This design was run with modified .lib files in place of the original ASAP7 PDK's. Gate delays, capacitances and power were changed (see the excerpt below), so these are not the results of the original ASAP7. The PDK's .lef, .gds and wire RC files are unchanged.

[src/rtl/ordena9.sv]
// Nine-element odd-even transposition sorter: load on reset, one phase per clock.
// Optional build macro ORDENA9_EARLY_EXIT_EN stops after two consecutive swap-free phases.

module ordena9_cas #(
   parameter int WIDTH = 8
) (
   input  logic             i_en,
   input  logic [WIDTH-1:0] i_a,
   input  logic [WIDTH-1:0] i_b,
   output logic             o_swp
);
   assign o_swp = i_en && (i_a > i_b);
endmodule

module ordena9 #(
   parameter int WIDTH = 8
) (
   input  logic             clk,
   input  logic             reset,
   input  logic [WIDTH-1:0] entrada [8:0],
   output logic [WIDTH-1:0] saida   [8:0],
   output logic             flag
);
   typedef enum logic {SORT, DONE} state_t;

   state_t           r_state;
   logic [3:0]       r_phase;
   logic             r_flag;
   logic [WIDTH-1:0] r_d   [8:0];
   logic [WIDTH-1:0] w_nxt [8:0];
   logic [7:0]       w_swp;
   logic             w_done;

   // Pair (i,i+1) is active when i's parity matches the phase parity.
   genvar i;
   generate
      for (i = 0; i < 8; i++) begin : g_cas
         ordena9_cas #(.WIDTH(WIDTH)) u_cas (
            .i_en  ((i % 2 == 1) ? r_phase[0] : ~r_phase[0]),
            .i_a   (r_d[i]),
            .i_b   (r_d[i+1]),
            .o_swp (w_swp[i])
         );
      end
      for (i = 0; i < 9; i++) begin : g_nxt
         if (i == 0) begin : g_first
            assign w_nxt[i] = w_swp[0] ? r_d[1] : r_d[0];
         end else if (i == 8) begin : g_last
            assign w_nxt[i] = w_swp[7] ? r_d[7] : r_d[8];
         end else begin : g_mid
            assign w_nxt[i] = w_swp[i]   ? r_d[i+1] :
                              w_swp[i-1] ? r_d[i-1] : r_d[i];
         end
         assign saida[i] = r_d[i];
      end
   endgenerate

`ifdef ORDENA9_EARLY_EXIT_EN
   logic r_quiet;
   assign w_done = (r_phase == 4'd8) || (r_quiet && (w_swp == 8'd0));
`else
   assign w_done = (r_phase == 4'd8);
`endif

   assign flag = r_flag;

   always_ff @(posedge clk) begin
      if (reset) begin
         r_d     <= entrada;
         r_phase <= 4'd0;
         r_state <= SORT;
         r_flag  <= 1'b0;
`ifdef ORDENA9_EARLY_EXIT_EN
         r_quiet <= 1'b0;
`endif
      end else begin
         case (r_state)
            SORT: begin
               r_d     <= w_nxt;
               r_phase <= r_phase + 4'd1;
`ifdef ORDENA9_EARLY_EXIT_EN
               r_quiet <= (w_swp == 8'd0);
`endif
               if (w_done) begin
                  r_state <= DONE;
                  r_flag  <= 1'b1;
               end
            end
            default: ;  // DONE: result frozen until the next load
         endcase
      end
   end
endmodule

[config.mk]
export PLATFORM = asap7
export DESIGN_NAME = ordena9
export DESIGN_NICKNAME = d
export VERILOG_FILES = /design/src/rtl/ordena9.sv
export SDC_FILE = /design/constraint.sdc
export NUM_CORES = 1
export LEC_CHECK = 0
export BUFFER_PORTS_ARGS = -buffer_cell BUFx4_ASAP7_75t_R
export CAP_MARGIN = 20
export CORE_UTILIZATION = 62
export CORNER = TC
export DETAILED_ROUTE_END_ITERATION = 6
export PLACE_DENSITY = 0.88
export SYNTH_ARGS = -nofsm -noshare
export SYNTH_HDL_FRONTEND = slang
export SYNTH_SLANG_ARGS = --single-unit
export TC_NLDM_LIB_FILES = /design/modified/asap7sc7p5t_AO_RVT_TT_nldm_211120.lib /design/modified/asap7sc7p5t_INVBUF_RVT_TT_nldm_220122.lib /design/modified/asap7sc7p5t_OA_RVT_TT_nldm_211120.lib /design/modified/asap7sc7p5t_SIMPLE_RVT_TT_nldm_211120.lib /design/modified/asap7sc7p5t_SEQ_RVT_TT_nldm_220123.lib
[constraint.sdc]
# times in ps, capacitances in fF
create_clock -name clk -period 1240 [get_ports clk]
set_input_delay 248 -clock clk [delete_from_list [all_inputs] [get_ports clk]]
set_output_delay 248 -clock clk [all_outputs]
set_load 1 [all_outputs]
[asap7_excerpts/config.mk]
# Excerpt of asap7/config.mk
# The design's config.mk overrides what is set with ?=.
export DONT_USE_CELLS          = *x1p*_ASAP7* *xp*_ASAP7*
export DONT_USE_CELLS          += SDF* ICG*
export MIN_ROUTING_LAYER       ?= M2
export MIN_CLK_ROUTING_LAYER   ?= M4
export MAX_ROUTING_LAYER       ?= M7
[asap7_excerpts/tech.lef]
# Excerpt of asap7/lef/asap7_tech_1x_201209.lef
LAYER M1
  TYPE ROUTING ;
  DIRECTION VERTICAL ;
  PITCH 0.036 ;
  WIDTH 0.018 ;
END M1
LAYER M2
  TYPE ROUTING ;
  DIRECTION HORIZONTAL ;
  WIDTH 0.018 ;
  PITCH 0.045 0.036 ;
END M2
LAYER M3
  TYPE ROUTING ;
  DIRECTION VERTICAL ;
  PITCH 0.036 ;
  WIDTH 0.018 ;
END M3
LAYER M4
  TYPE ROUTING ;
  DIRECTION HORIZONTAL ;
  PITCH 0.048 ;
  WIDTH 0.024 ;
END M4
LAYER M5
  TYPE ROUTING ;
  DIRECTION VERTICAL ;
  PITCH 0.048 ;
  WIDTH 0.024 ;
END M5
LAYER M6
  TYPE ROUTING ;
  DIRECTION HORIZONTAL ;
  PITCH 0.064 ;
  WIDTH 0.032 ;
END M6
LAYER M7
  TYPE ROUTING ;
  DIRECTION VERTICAL ;
  PITCH 0.064 ;
  WIDTH 0.032 ;
  TYPE ROUTING ;
  DIRECTION VERTICAL ;
END M7
# Excerpt of asap7/lef/asap7sc7p5t_28_R_1x_220121a.lef
SITE asap7sc7p5t
  CLASS CORE ;
  SIZE 0.054 BY 0.270 ;
END asap7sc7p5t
[asap7_excerpts/setRC.tcl]
# Excerpt of asap7/setRC.tcl
# kohm/um and fF/um, for estimates until the routed wires are extracted.
set_layer_rc -layer M2 -resistance 4.62311E-02 -capacitance 1.84542E-01
set_layer_rc -layer M3 -resistance 3.63251E-02 -capacitance 1.53955E-01
set_layer_rc -layer M4 -resistance 2.03083E-02 -capacitance 1.89434E-01
set_layer_rc -layer M5 -resistance 1.93005E-02 -capacitance 1.71593E-01
set_layer_rc -layer M6 -resistance 1.18619E-02 -capacitance 1.76146E-01
set_layer_rc -layer M7 -resistance 1.25311E-02 -capacitance 1.47030E-01
set_wire_rc -signal -resistance 3.23151E-02 -capacitance 1.73323E-01
set_wire_rc -clock -resistance 5.13971E-02 -capacitance 1.44549E-01
[asap7_excerpts/modified/cells.lib]
/* Modified .lib (not the original ASAP7 values) */
/* An excerpt, not the whole library; the values are the modified ones that the flow read. It holds,
   for a selection of cell families, the type with the most total area after synthesis (run 1). It
   also covers part of the worst setup path after layout (run 1). Delay tables are given for some
   arcs of that path, cut to the rows and columns near its slews and loads. Of an arc's conditions,
   only those that set its delay on the path are kept. The other tables are samples, cut to their
   first index points. Units and nominal conditions, the same in each file, are given once. Other
   cells, attributes and tables are omitted. */
/* /design/modified/asap7sc7p5t_AO_RVT_TT_nldm_211120.lib (modified) */
library (asap7sc7p5t_AO_RVT_TT_nldm_211120) {
  delay_model : table_lookup;
  capacitive_load_unit (1,ff);
  leakage_power_unit : "1pW";
  time_unit : "1ps";
  voltage_unit : "1V";
  input_threshold_pct_fall : 50;
  input_threshold_pct_rise : 50;
  nom_voltage : 0.7;
  output_threshold_pct_fall : 50;
  output_threshold_pct_rise : 50;
  slew_lower_threshold_pct_fall : 10;
  slew_lower_threshold_pct_rise : 10;
  slew_upper_threshold_pct_fall : 90;
  slew_upper_threshold_pct_rise : 90;
  lu_table_template (delay_template_7x7_x1) {
    variable_1 : input_net_transition;
    variable_2 : total_output_net_capacitance;
  }
  power_lut_template (power_template_7x7_x1) {
    variable_1 : input_transition_time;
    variable_2 : total_output_net_capacitance;
  }
  cell (AO21x1_ASAP7_75t_R) {
    area : 0.08748;
    leakage_power () {
      value : 152.88;
    }
    pin (Y) {
      direction : output;
      function : "(A1 * A2) + (B)";
      timing () {
        related_pin : "B";
        timing_sense : positive_unate;
        timing_type : combinational;
        when : "(!A1 * A2)";
        cell_fall (delay_template_7x7_x1) {
          index_1 ("20, 40, 80");
          index_2 ("5.76, 11.52, 23.04");
          values ( \
            "63.9085, 92.1063, 148.15", \
            "70.7502, 98.9805, 154.993", \
            "80.7522, 109.239, 165.305" \
          );
        }
      }
      internal_power () {
        related_pin : "B";
        when : "(!A1 * !A2)";
        rise_power (power_template_7x7_x1) {
          index_1 ("5, 10");
          index_2 ("0.72, 1.44");
          values ( \
            "0.113201, 0.117741", \
            "0.108541, 0.112825" \
          );
        }
      }
    }
    pin (A1) {
      direction : input;
      capacitance : 0.4337;
    }
    pin (A2) {
      direction : input;
      capacitance : 0.444616;
    }
    pin (B) {
      direction : input;
      capacitance : 0.445175;
    }
  }
  cell (AO21x2_ASAP7_75t_R) {
    area : 0.10206;
    pin (Y) {
      direction : output;
      function : "(A1 * A2) + (B)";
      timing () {
        related_pin : "A1";
        timing_sense : positive_unate;
        timing_type : combinational;
        cell_rise (delay_template_7x7_x1) {
          index_1 ("80, 160");
          index_2 ("1.44, 2.88, 5.76");
          values ( \
            "49.7721, 55.4998, 65.1962", \
            "61.4561, 67.489, 77.4159" \
          );
        }
      }
    }
    pin (A1) {
      direction : input;
      capacitance : 0.433944;
    }
    pin (A2) {
      direction : input;
      capacitance : 0.446004;
    }
    pin (B) {
      direction : input;
      capacitance : 0.446508;
    }
  }
}
/* /design/modified/asap7sc7p5t_INVBUF_RVT_TT_nldm_220122.lib (modified) */
library (asap7sc7p5t_INVBUF_RVT_TT_nldm_211120) {
  lu_table_template (delay_template_7x7_x1) {
    variable_1 : input_net_transition;
    variable_2 : total_output_net_capacitance;
  }
  cell (BUFx2_ASAP7_75t_R) {
    area : 0.0729;
    leakage_power () {
      value : 200.546;
    }
    pin (Y) {
      direction : output;
      function : "A";
      timing () {
        related_pin : "A";
        timing_sense : positive_unate;
        timing_type : combinational;
        cell_rise (delay_template_7x7_x1) {
          index_1 ("5, 10");
          index_2 ("1.44, 2.88, 5.76");
          values ( \
            "19.1958, 22.9541, 29.7265", \
            "21.2108, 24.8901, 31.7866" \
          );
        }
      }
    }
    pin (A) {
      direction : input;
      capacitance : 0.550307;
    }
  }
  cell (INVx1_ASAP7_75t_R) {
    area : 0.04374;
    leakage_power () {
      value : 105.899;
    }
    pin (Y) {
      direction : output;
      function : "!A";
      timing () {
        related_pin : "A";
        timing_sense : negative_unate;
        timing_type : combinational;
        cell_rise (delay_template_7x7_x1) {
          index_1 ("80, 160");
          index_2 ("5.76, 11.52, 23.04");
          values ( \
            "99.4049, 142.654, 225.145", \
            "136.831, 194.163, 281.833" \
          );
        }
      }
    }
    pin (A) {
      direction : input;
      capacitance : 0.471145;
    }
  }
}
/* /design/modified/asap7sc7p5t_OA_RVT_TT_nldm_211120.lib (modified) */
library (asap7sc7p5t_OA_RVT_TT_nldm_211120) {
  lu_table_template (delay_template_7x7_x1) {
    variable_1 : input_net_transition;
    variable_2 : total_output_net_capacitance;
  }
  cell (OA21x2_ASAP7_75t_R) {
    area : 0.10206;
    leakage_power () {
      value : 305.854;
    }
    pin (Y) {
      direction : output;
      function : "(A1 * B) + (A2 * B)";
    }
    pin (A1) {
      direction : input;
      capacitance : 0.404919;
    }
    pin (A2) {
      direction : input;
      capacitance : 0.42697;
    }
    pin (B) {
      direction : input;
      capacitance : 0.418037;
    }
  }
  cell (OAI21x1_ASAP7_75t_R) {
    area : 0.11664;
    pin (Y) {
      direction : output;
      function : "(!A1 * !A2) + (!B)";
      timing () {
        related_pin : "B";
        timing_sense : negative_unate;
        timing_type : combinational;
        when : "(!A1 * A2)";
        cell_fall (delay_template_7x7_x1) {
          index_1 ("40, 80, 160");
          index_2 ("5.76, 11.52");
          values ( \
            "53.6398, 79.2135", \
            "70.4872, 100.008", \
            "92.9429, 132.918" \
          );
        }
      }
    }
    pin (A1) {
      direction : input;
      capacitance : 0.812052;
    }
    pin (A2) {
      direction : input;
      capacitance : 0.695323;
    }
    pin (B) {
      direction : input;
      capacitance : 0.913004;
    }
  }
}
/* /design/modified/asap7sc7p5t_SIMPLE_RVT_TT_nldm_211120.lib (modified) */
library (asap7sc7p5t_SIMPLE_RVT_TT_nldm_211120) {
  lu_table_template (delay_template_7x7_x1) {
    variable_1 : input_net_transition;
    variable_2 : total_output_net_capacitance;
  }
  power_lut_template (power_template_7x7_x1) {
    variable_1 : input_transition_time;
    variable_2 : total_output_net_capacitance;
  }
  cell (AND3x1_ASAP7_75t_R) {
    area : 0.08748;
    leakage_power () {
      value : 151.14;
    }
    pin (Y) {
      direction : output;
      function : "(A * B * C)";
      timing () {
        related_pin : "A";
        timing_sense : positive_unate;
        timing_type : combinational;
        cell_rise (delay_template_7x7_x1) {
          index_1 ("5, 10");
          index_2 ("0.72, 1.44");
          values ( \
            "23.2174, 27.2267", \
            "24.5909, 28.6504" \
          );
        }
      }
    }
    pin (A) {
      direction : input;
      capacitance : 0.55437;
    }
    pin (B) {
      direction : input;
      capacitance : 0.519834;
    }
    pin (C) {
      direction : input;
      capacitance : 0.519153;
    }
  }
  cell (MAJx2_ASAP7_75t_R) {
    area : 0.13122;
    leakage_power () {
      value : 416.879;
    }
    pin (Y) {
      direction : output;
      function : "(A * B) + (A * C) + (B * C)";
      timing () {
        related_pin : "A";
        timing_sense : positive_unate;
        timing_type : combinational;
        cell_rise (delay_template_7x7_x1) {
          index_1 ("5, 10");
          index_2 ("1.44, 2.88");
          values ( \
            "21.3704, 25.1625", \
            "22.8251, 26.6096" \
          );
        }
      }
    }
    pin (A) {
      direction : input;
      capacitance : 0.567737;
    }
    pin (B) {
      direction : input;
      capacitance : 1.07132;
    }
    pin (C) {
      direction : input;
      capacitance : 0.91106;
    }
  }
  cell (NAND2x1_ASAP7_75t_R) {
    area : 0.08748;
    leakage_power () {
      value : 121.343;
    }
    pin (Y) {
      direction : output;
      function : "(!A) + (!B)";
    }
    pin (A) {
      direction : input;
      capacitance : 0.910968;
    }
    pin (B) {
      direction : input;
      capacitance : 0.911105;
    }
  }
  cell (NAND3x1_ASAP7_75t_R) {
    area : 0.16038;
    pin (Y) {
      direction : output;
      function : "(!A) + (!B) + (!C)";
      timing () {
        related_pin : "B";
        timing_sense : negative_unate;
        timing_type : combinational;
        cell_rise (delay_template_7x7_x1) {
          index_1 ("160, 320");
          index_2 ("5.76, 11.52, 23.04");
          values ( \
            "82.4257, 111.793, 158.262", \
            "114.351, 154.887, 215.362" \
          );
        }
      }
    }
    pin (A) {
      direction : input;
      capacitance : 1.19009;
    }
    pin (B) {
      direction : input;
      capacitance : 1.1595;
    }
    pin (C) {
      direction : input;
      capacitance : 1.11136;
    }
  }
  cell (NOR2x1_ASAP7_75t_R) {
    area : 0.08748;
    leakage_power () {
      value : 154.278;
    }
    pin (Y) {
      direction : output;
      function : "(!A * !B)";
      timing () {
        related_pin : "A";
        timing_sense : negative_unate;
        timing_type : combinational;
        cell_rise (delay_template_7x7_x1) {
          index_1 ("5, 10, 20");
          index_2 ("0.72, 1.44, 2.88");
          values ( \
            "15.9534, 20.7761, 30.2768", \
            "18.538, 23.3987, 32.9488", \
            "22.6415, 28.0503, 37.6517" \
          );
        }
      }
    }
    pin (A) {
      direction : input;
      capacitance : 0.901224;
    }
    pin (B) {
      direction : input;
      capacitance : 0.915462;
    }
  }
  cell (OR2x2_ASAP7_75t_R) {
    area : 0.08748;
    pin (Y) {
      direction : output;
      function : "(A) + (B)";
      timing () {
        related_pin : "B";
        timing_sense : positive_unate;
        timing_type : combinational;
        cell_fall (delay_template_7x7_x1) {
          index_1 ("80, 160");
          index_2 ("1.44, 2.88");
          values ( \
            "72.0632, 78.3448", \
            "91.8687, 98.675" \
          );
        }
      }
    }
    pin (A) {
      direction : input;
      capacitance : 0.46618;
    }
    pin (B) {
      direction : input;
      capacitance : 0.479103;
    }
  }
  cell (OR4x1_ASAP7_75t_R) {
    area : 0.10206;
    leakage_power () {
      value : 167.883;
    }
    pin (Y) {
      direction : output;
      function : "(A) + (B) + (C) + (D)";
    }
    pin (A) {
      direction : input;
      capacitance : 0.548481;
    }
    pin (B) {
      direction : input;
      capacitance : 0.507707;
    }
    pin (C) {
      direction : input;
      capacitance : 0.503955;
    }
    pin (D) {
      direction : input;
      capacitance : 0.521853;
    }
  }
  cell (XNOR2x2_ASAP7_75t_R) {
    area : 0.16038;
    leakage_power () {
      value : 326.421;
    }
    pin (Y) {
      direction : output;
      function : "(A * B) + (!A * !B)";
      timing () {
        related_pin : "A";
        timing_sense : positive_unate;
        timing_type : combinational;
        when : "B";
        cell_rise (delay_template_7x7_x1) {
          index_1 ("5, 10, 20");
          index_2 ("1.44, 2.88");
          values ( \
            "33.5162, 39.1725", \
            "35.2833, 40.9389", \
            "38.7241, 44.361" \
          );
        }
      }
      internal_power () {
        related_pin : "B";
        when : "!A";
        rise_power (power_template_7x7_x1) {
          index_1 ("5, 10, 20");
          index_2 ("1.44, 2.88, 5.76");
          values ( \
            "0.847165, 0.860725, 0.87405", \
            "0.840316, 0.853314, 0.86615", \
            "0.83023, 0.843228, 0.856795" \
          );
        }
      }
    }
    pin (A) {
      direction : input;
      capacitance : 0.865663;
    }
    pin (B) {
      direction : input;
      capacitance : 0.83691;
    }
  }
}
/* /design/modified/asap7sc7p5t_SEQ_RVT_TT_nldm_220123.lib (modified) */
library (asap7sc7p5t_SEQ_RVT_TT_nldm_220123) {
  lu_table_template (delay_template_7x7) {
    variable_1 : input_net_transition;
    variable_2 : total_output_net_capacitance;
  }
  power_lut_template (passive_power_template_7x1) {
    variable_1 : input_transition_time;
  }
  cell (DFFHQNx1_ASAP7_75t_R) {
    area : 0.2916;
    leakage_power () {
      value : 241.224;
    }
    pin (QN) {
      direction : output;
      function : "IQN";
      timing () {
        related_pin : "CLK";
        timing_sense : non_unate;
        timing_type : rising_edge;
        cell_fall (delay_template_7x7) {
          index_1 ("20, 40, 80");
          index_2 ("5.76, 11.52");
          values ( \
            "95.4801, 121.272", \
            "102.517, 128.329", \
            "112.203, 138.004" \
          );
        }
      }
    }
    pin (CLK) {
      direction : input;
      capacitance : 0.384536;
      internal_power () {
        when : "(!D * !QN)";
        fall_power (passive_power_template_7x1) {
          index_1 ("5, 10");
          values ( \
            "0.700081, 0.695894" \
          );
        }
      }
    }
    pin (D) {
      direction : input;
      capacitance : 0.452646;
    }
    ff (IQN,IQNN) {
      clocked_on : "CLK";
      next_state : "!D";
    }
  }
}
# results with the modified .lib
======== Cells and area after synthesis (run 1), for the excerpt's cell types ========
cells by type
  library cell      number  area of all instances (um^2)
  DFFHQNx1          78      22.745
  XNOR2x2           48      7.698
  AO21x1            69      6.036
  NAND2x1           51      4.461
  BUFx2             58      4.228
  OA21x2            41      4.184
  AND3x1            42      3.674
  OR4x1             28      2.858
  INVx1             58      2.537
  NAND3x1           11      1.764
  NOR2x1            18      1.575
  OR2x2             8       0.700
  MAJx2             5       0.656
  OAI21x1           2       0.233
  AO21x2            2       0.204
  other types (32)  351     41.028
  total             870     104.582

======== Worst setup path after layout (run 1), arc by arc ========
Extracted parasitics: loads include the wires, and delays are computed at the effective capacitance, not at the whole load.
launch
  path type ............................... reg2reg
  launch clock arrival .................... 72.1 ps
arc by arc
  library cell  arc        transitions   wire delay to the input (ps)  input slew (ps)  fanout  load capacitance (fF)  arc delay (ps)  arrival at the output (ps)
  DFFHQNx1      CLK to QN  rise to fall  0.0                           25.7             9       7.79                   106.1           178.2
  INVx1         A to Y     fall to rise  0.5                           86.2             5       5.93                   103.4           282.1
  OAI21x1       B to Y     rise to fall  0.6                           127.2            10      6.87                   90.3            373.0
  OR2x2         B to Y     fall to fall  0.3                           112.7            1       0.53                   76.0            449.3
  AO21x1        B to Y     fall to fall  0.0                           20.5             18      14.54                  105.9           555.2
  NAND3x1       B to Y     fall to rise  1.7                           162.5            8       7.85                   93.1            650.0
  AO21x2        A1 to Y    rise to rise  0.9                           122.8            1       0.54                   52.3            703.2
end of the path
  arrival ................................. 703.3 ps
  required time ........................... 1297.9 ps
  path slack .............................. 594.6 ps

# results with the modified .lib
==> impl_metrics.toml, run 1 <==
[cts]
cts_resized = 0
htree_levels = 3
cts_hold_buf = 0
clock_latency_ps = 72
clk_path_buf_depth = 2
numCtsBuffers = 9
clock-sinks = 78
root_buffer = "BUFx4"
path_clk_slew_ps = 26
cts_tree = "done"
post-cts-setup-buffer-count = 0

[yosys]
synth_cells = 870
syn_avg_cell_area_um2 = 0.120
synth_largest_area_cell = "DFFHQNx1"
syn_area_um2 = 105
ys_ff_latch = 78
synth.net_count = 944
synthTopCellsByCount = "78 x DFFHQNx1, 69 x AO21x1, 58 x BUFx2, 58 x INVx1, 51 x NAND2x1"
async_flop_share = 0
synth-main-ff-cell = "DFFHQNx1"
synth_top_area_share = 0.217
synthTopCellsByArea = "DFFHQNx1 22%, XNOR2x2 7.4%, AO21x1 5.8%, NAND2x1 4.3%, BUFx2 4.0%"
synth_cell_types = 47
ys_warn_count = 1
synth_most_common_cell = "DFFHQNx1"
seq_area_frac_synth = 0.217

[layout]
synthToLayoutAreaGrowth_pct = 11.2
layout-drive-gt1-share = 0.426
final_area_um2 = 116
layout.nets = 1009
antenna_cells = 0

[detailed_routing]
drt_iter0_drc = 236
drc_errors = 0
routed_via_density = 8.20
drt_wl_total_um = 2490
ant_nets = 0
vias = 8481
wl_per_cell_um = 2.41
firstDrtPassIters = 4

[die]
die_h_um = 15.0
die_area_um2 = 225
core_um2 = 164
rows = 47
start_util = 0.636
die_w_um = 15.0
ios = 147

[min_path]
hp-class = "reg2reg"

[sta]
rsz0062_at_grt = "no"
tightest_slew_ps = 271
hold_slack_ps = 80.9
setup_viol = 0
slew_headroom = 0.153
clock_skew_ps = 4.26
finalCriticalPeriod_ps = 645
setup-tns-final_ps = 0
finalCritPeriodShare = 0.520
maxSlewViolCount = 0
hold_viol_final = 0
timing.fmax_mhz = 1550

[place]
place_area_um2 = 114
gp_congestion = 0.625
io_buffers = 146
hpwl_um = 1900

[status]
status = "finished, final reports clean"

[worst_setup_path]
startpoint_type = "flop"
worstSetupEndpointType = "flop"
path_class = "reg2reg"
worstPathArrival_ps = 703
cp_slowest_cell = "DFFHQNx1"
critPathTopFamily = "compound AO/OA/AOI/OAI gates"
crit_required_ps = 1298
worstPathCellList = "INVx1, OAI21x1, OR2x2, AO21x1, NAND3x1, AO21x2"
cp_max_fo = 18
critPathBufInv = 1
slowest_delay_ps = 106

[job]
drv_cap = 0

[pwr]
peakVddDrop_mv = 2.05
power_density_nw_per_um2 = 7610
leakage_nw = 132

[global_routing]
grt_max_degree = 110
grt_pass1_vias = 7724
track_usage = 0.132
overflow = 0
grt_pass1_wl_um = 3860
==> where the power goes <==
part	leakage (nW)	internal (mW)	switching (mW)
Clock	3.49	0.0300	0.0236
Combinational	110	0.383	0.207
Sequential	18.7	0.170	0.0713
Total	132	0.583	0.302
==> metrics by stage <==
step | instances | util | total power, mW | setup slack [ps]
2_1_floorplan | 870 | - | 0.765 | 689
3_3_place_gp | 1018 | 0.696 | 0.826 | 533
3_5_place_dp | 1018 | 0.696 | 0.830 | 526
4_1_cts | 1034 | 0.707 | 0.881 | 601
5_1_grt | 1034 | 0.707 | 0.910 | 575
6_report | 1034 | 0.707 | 0.885 | 595
==> sequential cells by signal (all words and copies together) (netlist names) <==
| register | flops |
|---|---|
| saida | 72 |
| r_phase | 4 |
| r_state | 1 |
| flag | 1 |
==> routing by layer <==
| metal | global-route usage | vias to the layer above | wire length [µm] |
|---|---|---|---|
| M1 | - | 3199 | - |
| M2 | 0.297 | 4418 | 822 |
| M3 | 0.266 | 757 | 1210 |
| M4 | 0.0369 | 107 | 366 |
| M5 | 0.0380 | 0 | 87 |
| M6 | 0 | 0 | 0 |
| M7 | 0 | - | 0 |
==> tightest hold or removal path, cell delays in order, from the launching register on <==
cell and delay, ps:
DFFHQNx1 74, NAND2x1 11, AND3x1 17
==> cell families after synthesis <==
kind of cell / count (synthesis) / synth area share
buffers and inverters: 196 / 0.131
XOR/XNOR: 60 / 0.0926
adder cells (fa/ha/maj): 5 / 0.00627
AO/OA/AOI/OAI: 271 / 0.315
AND/OR/NAND/NOR: 260 / 0.238
flip-flops: 78 / 0.217
==> cell usage in the layout (no fill, tap or decap), drive strengths merged <==
cell type / Yosys / routed
AND2: 34 / 34
AND3: 42 / 42
AND4: 36 / 36
AND5: 1 / 1
AO21: 71 / 71
AO211: 7 / 7
AO22: 23 / 23
AO221: 19 / 19
AO222: 1 / 1
AO31: 1 / 1
AO32: 16 / 16
AOI21: 36 / 36
AOI211: 9 / 9
AOI22: 12 / 12
AOI221: 1 / 1
BUF: 96 / 165
DFFHQN: 78 / 78
INV: 100 / 101
MAJ: 5 / 5
NAND2: 51 / 51
NAND3: 12 / 12
NOR2: 20 / 20
OA21: 41 / 41
OA211: 22 / 22
OA221: 9 / 9
OA33: 1 / 1
OAI21: 2 / 2
OR2: 8 / 8
OR3: 28 / 28
OR4: 28 / 28
XNOR2: 52 / 52
XOR2: 8 / 8
==> path summary, 6_finish.rpt <==
path / from / endpoint / slack [ps] / depth (start not counted)
setup reg to reg: r_phase[0]$_SDFFE_PP0N_ / saida[22]$_DFFE_PP_ / 595 / 6
hold / removal: r_phase[1]$_SDFFE_PP0N_ / r_phase[1]$_SDFFE_PP0N_ / 81 / 2
setup / recovery: r_phase[0]$_SDFFE_PP0N_ / saida[22]$_DFFE_PP_ / 595 / 6
hold reg to reg: r_phase[1]$_SDFFE_PP0N_ / r_phase[1]$_SDFFE_PP0N_ / 81 / 2
==> layout make-up <==
cell class              count  area (µm²)
fillers                   884        48.2
clock inverters             1      0.0437
well taps                  94        2.74
clock buffers              15        1.82
multi-input cells         596        68.1
flip-flops and latches     78        22.7
inverters                 100        5.51
repair buffers            150        15.3
(Power assumes the default switching activity.)
==> run 2: changes to the inputs <==
--- a/config.mk
+++ b/config.mk
@@ -7,10 +7,10 @@
 export LEC_CHECK = 0
 export BUFFER_PORTS_ARGS = -buffer_cell BUFx4_ASAP7_75t_R
 export CAP_MARGIN = 20
-export CORE_UTILIZATION = 62
+export CORE_UTILIZATION = 58
 export CORNER = TC
 export DETAILED_ROUTE_END_ITERATION = 6
-export PLACE_DENSITY = 0.88
+export PLACE_DENSITY = 0.83
 export SYNTH_ARGS = -nofsm -noshare
 export SYNTH_HDL_FRONTEND = slang
 export SYNTH_SLANG_ARGS = --single-unit
==> constraint.sdc (replaced) <==
# times in ps, capacitances in fF
create_clock -name clk -period 630 [get_ports clk]
set_input_delay 126 -clock clk [delete_from_list [all_inputs] [get_ports clk]]
set_output_delay 126 -clock clk [all_outputs]
set_load 1 [all_outputs]
# results with the modified .lib
==> impl_metrics.toml, run 2 (synthesis gave the netlist of run 1 again) <==
[die]
rows = 49
ios = 147
die_area_um2 = 238
die_w_um = 15.4
start_util = 0.590
core_um2 = 177
die_h_um = 15.4

[sta]
maxSlewViolCount = 0
finalCriticalPeriod_ps = 572
slew_headroom = 0.492
setup-tns-final_ps = 0
hold_viol_final = 0
hold_slack_ps = 81.2
timing.fmax_mhz = 1750
clock_skew_ps = 4.54
tightest_slew_ps = 163
rsz0062_at_grt = "no"
setup_viol = 0
finalCritPeriodShare = 0.907

[min_path]
min-delay-start = "r_phase[2]$_SDFFE_PP0N_"
hold_depth = 2
hold_end = "r_phase[2]$_SDFFE_PP0N_"
hp-class = "reg2reg"

[worst_setup_path]
crit_required_ps = 691
reg2reg_depth = 6
worstPathArrival_ps = 633
worstSetupEndpointType = "flop"
cp_max_fo = 18
r2r-end = "saida[22]$_DFFE_PP_"
crit-reg2reg-launch = "r_phase[0]$_SDFFE_PP0N_"
rrSetupSlack_ps = 58
startpoint_type = "flop"
path_class = "reg2reg"

[layout]
layout_common_cells = "155 x BUFx4, 78 x DFFHQNx1, 69 x AO21x1"
final_common_cell = "BUFx4"
synthToLayoutAreaGrowth_pct = 12.6
fillers = 1009
post-route-util = 0.664
layout.nets = 1026
layout-drive-gt1-share = 0.436
antenna_cells = 0
largest_reg_flops = 72

[job]
drv_cap = 0

[global_routing]
grt_pass1_wl_um = 3930
overflow = 0
grt_max_degree = 54
track_usage = 0.126
grt_pass1_vias = 7748

[cts]
post-cts-setup-buffer-count = 0
cts_tree = "done"
htree_levels = 3
clock_latency_ps = 74
path_clk_slew_ps = 25
cts_resized = 0
root_buffer = "BUFx4"
cts_hold_buf = 0
clk_path_buf_depth = 2
clock-sinks = 78
numCtsBuffers = 9

[pwr]
peakVddDrop_mv = 3.86
p_clk_frac = 0.058
power_density_nw_per_um2 = 14900
leakage_nw = 134
swShare = 0.340
p_int_mw = 1.16
p_switching_mw = 0.596
p_seq_frac = 0.266
p_comb_frac = 0.676

[place]
gp_congestion = 0.630
hpwl_um = 1990
io_buffers = 146

[detailed_routing]
drt-m2-wl_um = 871
drc_errors = 0
routed.top_layer = "M5"
ant_nets = 0
routed_via_density = 8.04
vias = 8478
wl_per_cell_um = 2.42
dr_wl_m3_um = 1250
firstDrtPassIters = 4
dr_wl_m4_um = 340
drt_wl_total_um = 2550
drt_iter0_drc = 278

[status]
status = "finished, final reports clean"
-- run 2: critical path, stage by stage (launching register included) --
cell and delay, ps:
DFFHQNx1 109, INVx1 99, AOI21x1 62, INVx2 51, OR3x2 115, NAND3x1 71, AO21x2 48
-- run 2: worst max-delay path by stage --
| stage | start | end | cells past startpoint |
|---|---|---|---|
| 2_1_floorplan | saida[25]$_DFFE_PP_ | saida[38]$_DFFE_PP_ | 10 |
| 3_3_place_gp | r_phase[0]$_SDFFE_PP0N_ | saida[22]$_DFFE_PP_ | 6 |
| 3_5_place_dp | r_phase[0]$_SDFFE_PP0N_ | saida[22]$_DFFE_PP_ | 6 |
| 4_1_cts | r_phase[0]$_SDFFE_PP0N_ | saida[22]$_DFFE_PP_ | 6 |
| 5_1_grt | r_phase[0]$_SDFFE_PP0N_ | saida[22]$_DFFE_PP_ | 6 |
| 6_report | r_phase[0]$_SDFFE_PP0N_ | saida[22]$_DFFE_PP_ | 6 |
-- run 2: power groups by stage --
stage / registers (mW) / clock network, mW / logic [mW]
2_1_floorplan: 0.429 / 0 / 1.08
3_3_place_gp: 0.473 / 0 / 1.17
3_5_place_dp: 0.473 / 0 / 1.18
4_1_cts: 0.465 / 0.102 / 1.18
5_1_grt: 0.473 / 0.106 / 1.23
6_report: 0.465 / 0.102 / 1.18
-- run 2: cell type report --
cell class,count,area (µm²),area share
Timing Repair Buffer,167,16.7,0.142
Multi-Input combinational cell,596,68.1,0.578
Sequential cell,78,22.7,0.193
Clock inverter,3,0.190,0.00161
Tap cell,98,2.86,0.0243
Inverter,100,5.51,0.0468
Clock buffer,13,1.59,0.0135
-- run 2: per-stage QoR --
| step | area, µm² | total power, mW | setup WS [ps] | std cells |
|---|---|---|---|---|
| finish | 118 | 1.75 | 58.4 | 1055 |
| floorplan | 105 | 1.51 | 127 | 870 |
| global placement | 116 | 1.64 | 67.3 | 1039 |
| global route | 118 | 1.80 | 36.3 | 1055 |
| detailed placement | 116 | 1.65 | 63.8 | 1039 |
| CTS | 118 | 1.75 | 66.5 | 1055 |
-- run 2: metal layers --
metal  GRT usage  vias up
M1             -     3232
M2         0.287     4504
M3         0.256      641
M4        0.0326      101
M5        0.0369        0
M6             0        0
M7             0        -
==> run 3: changes to the inputs <==
--- a/config.mk
+++ b/config.mk
@@ -7,6 +7,7 @@
 export LEC_CHECK = 0
 export BUFFER_PORTS_ARGS = -buffer_cell BUFx4_ASAP7_75t_R
 export CAP_MARGIN = 20
+export CORE_ASPECT_RATIO = 0.7
 export CORE_UTILIZATION = 58
 export CORNER = TC
 export DETAILED_ROUTE_END_ITERATION = 6
# results with the modified .lib
==> impl_metrics.toml, run 3 (synthesis gave the netlist of run 1 again) <==
[global_routing]
grt_max_degree = 96
overflow = 0
track_usage = 0.136
grt_pass1_wl_um = 4150
grt_pass1_vias = 7681

[layout]
layout_common_cells = "155 x BUFx4, 78 x DFFHQNx1, 69 x AO21x1"
post-route-util = 0.666
layout-drive-gt1-share = 0.439
synthToLayoutAreaGrowth_pct = 12.6
largest_reg_flops = 72
antenna_cells = 0
layout.nets = 1032
final_common_cell = "BUFx4"
final_area_um2 = 118
fillers = 987

[cts]
post-cts-setup-buffer-count = 0
root_buffer = "BUFx4"
numCtsBuffers = 9
cts_resized = 0
cts_hold_buf = 0
htree_levels = 3
cts_tree = "done"
clk_path_buf_depth = 2
path_clk_slew_ps = 26
clock-sinks = 78
clock_latency_ps = 74

[job]
drv_cap = 0

[min_path]
hp-class = "reg2reg"
min-delay-start = "r_phase[2]$_SDFFE_PP0N_"

[sta]
finalCriticalPeriod_ps = 553
hold_slack_ps = 81.4
hold_viol_final = 0
maxSlewViolCount = 0
rsz0062_at_grt = "no"
clock_skew_ps = 4.93
setup-tns-final_ps = 0
timing.fmax_mhz = 1810
setup_viol = 0
worst_slack_ps = 76.6
tightest_slew_ps = 158
slew_headroom = 0.506
finalCritPeriodShare = 0.878

[die]
die_area_um2 = 239
rows = 41
die_h_um = 13.2
start_util = 0.591
ios = 147
die_w_um = 18.0
core_um2 = 177

[worst_setup_path]
worstSetupEndpointType = "flop"
worstPathCellList = "XNOR2x1, OA211x2, OA211x2, AO221x1, AO221x1, NAND2x1, OA21x2"
path_class = "reg2reg"
worstPathArrival_ps = 615
cp_slowest_cell = "DFFHQNx1"
slowest_delay_ps = 94
startpoint_type = "flop"
critPathLaunch = "saida[54]$_DFFE_PP_"
cp_max_fo = 11
crit_required_ps = 692
crit-reg2reg-launch = "saida[54]$_DFFE_PP_"

[place]
hpwl_um = 2160
io_buffers = 146
place_ws_ps = 75.7
place_area_um2 = 116
gp_congestion = 0.627

[status]
status = "finished, final reports clean"

[detailed_routing]
drt_wl_total_um = 2750
routed_via_density = 8.48
wl_per_cell_um = 2.63
drc_errors = 0
firstDrtPassIters = 4
vias = 8860
ant_nets = 0
drt_iter0_drc = 299

[pwr]
power_density_nw_per_um2 = 15000
peakVddDrop_mv = 6.63
leakage_nw = 136
[run 3: changes by cell type in the layout (fill, tap and decap cells not counted), sizes merged]
cell  delta
BUF      +4
INV      +2
[run 3: power breakdown]
group          internal, mW  switching (mW)  total [mW]
logic                 0.775           0.433        1.21
clock network        0.0432          0.0480      0.0911
registers             0.335           0.136       0.471
[run 3: metrics by stage]
| stage | std cells | power, mW |
|---|---|---|
| 3_5_place_dp | 1029 | 1.67 |
| 2_1_floorplan | 870 | 1.51 |
| 6_report | 1045 | 1.77 |
| 3_3_place_gp | 1029 | 1.66 |
| 4_1_cts | 1045 | 1.76 |
| 5_1_grt | 1045 | 1.82 |
[run 3: path summary, 6_finish.rpt]
path                                           endpoint  slack [ps]  cells past startpoint
worst max-delay path                saida[53]$_DFFE_PP_          77                      7
worst min-delay path            r_phase[2]$_SDFFE_PP0N_          81                      2
worst max register to register      saida[53]$_DFFE_PP_          77                      7
worst min register to register  r_phase[2]$_SDFFE_PP0N_          81                      2
[run 3: critical path, delay by kind of cell (launching register included)]
kind	cells	cell delay, ps
DFF	1	94
AOI/OAI and AO/OA	5	354
xor gates and xnor gates	1	47
and+or+nand+nor	1	44
[run 3: metal layers]
metal  track usage  routed length (µm)
M7               0                   0
M6               0                   0
M5          0.0381                 111
M4          0.0491                 494
M3           0.218                1090
M2           0.372                1060
[run 3: cell type report]
cell class                 instances  area (µm²)  area share
clock buffer                      11        1.21      0.0103
multi-input combinational        596        68.1       0.578
clock inverter                     5       0.379     0.00322
tap                               82        2.39      0.0203
sequential                        78        22.7       0.193
inverter                         100        5.51      0.0468
timing repair buffer             173        17.4       0.148
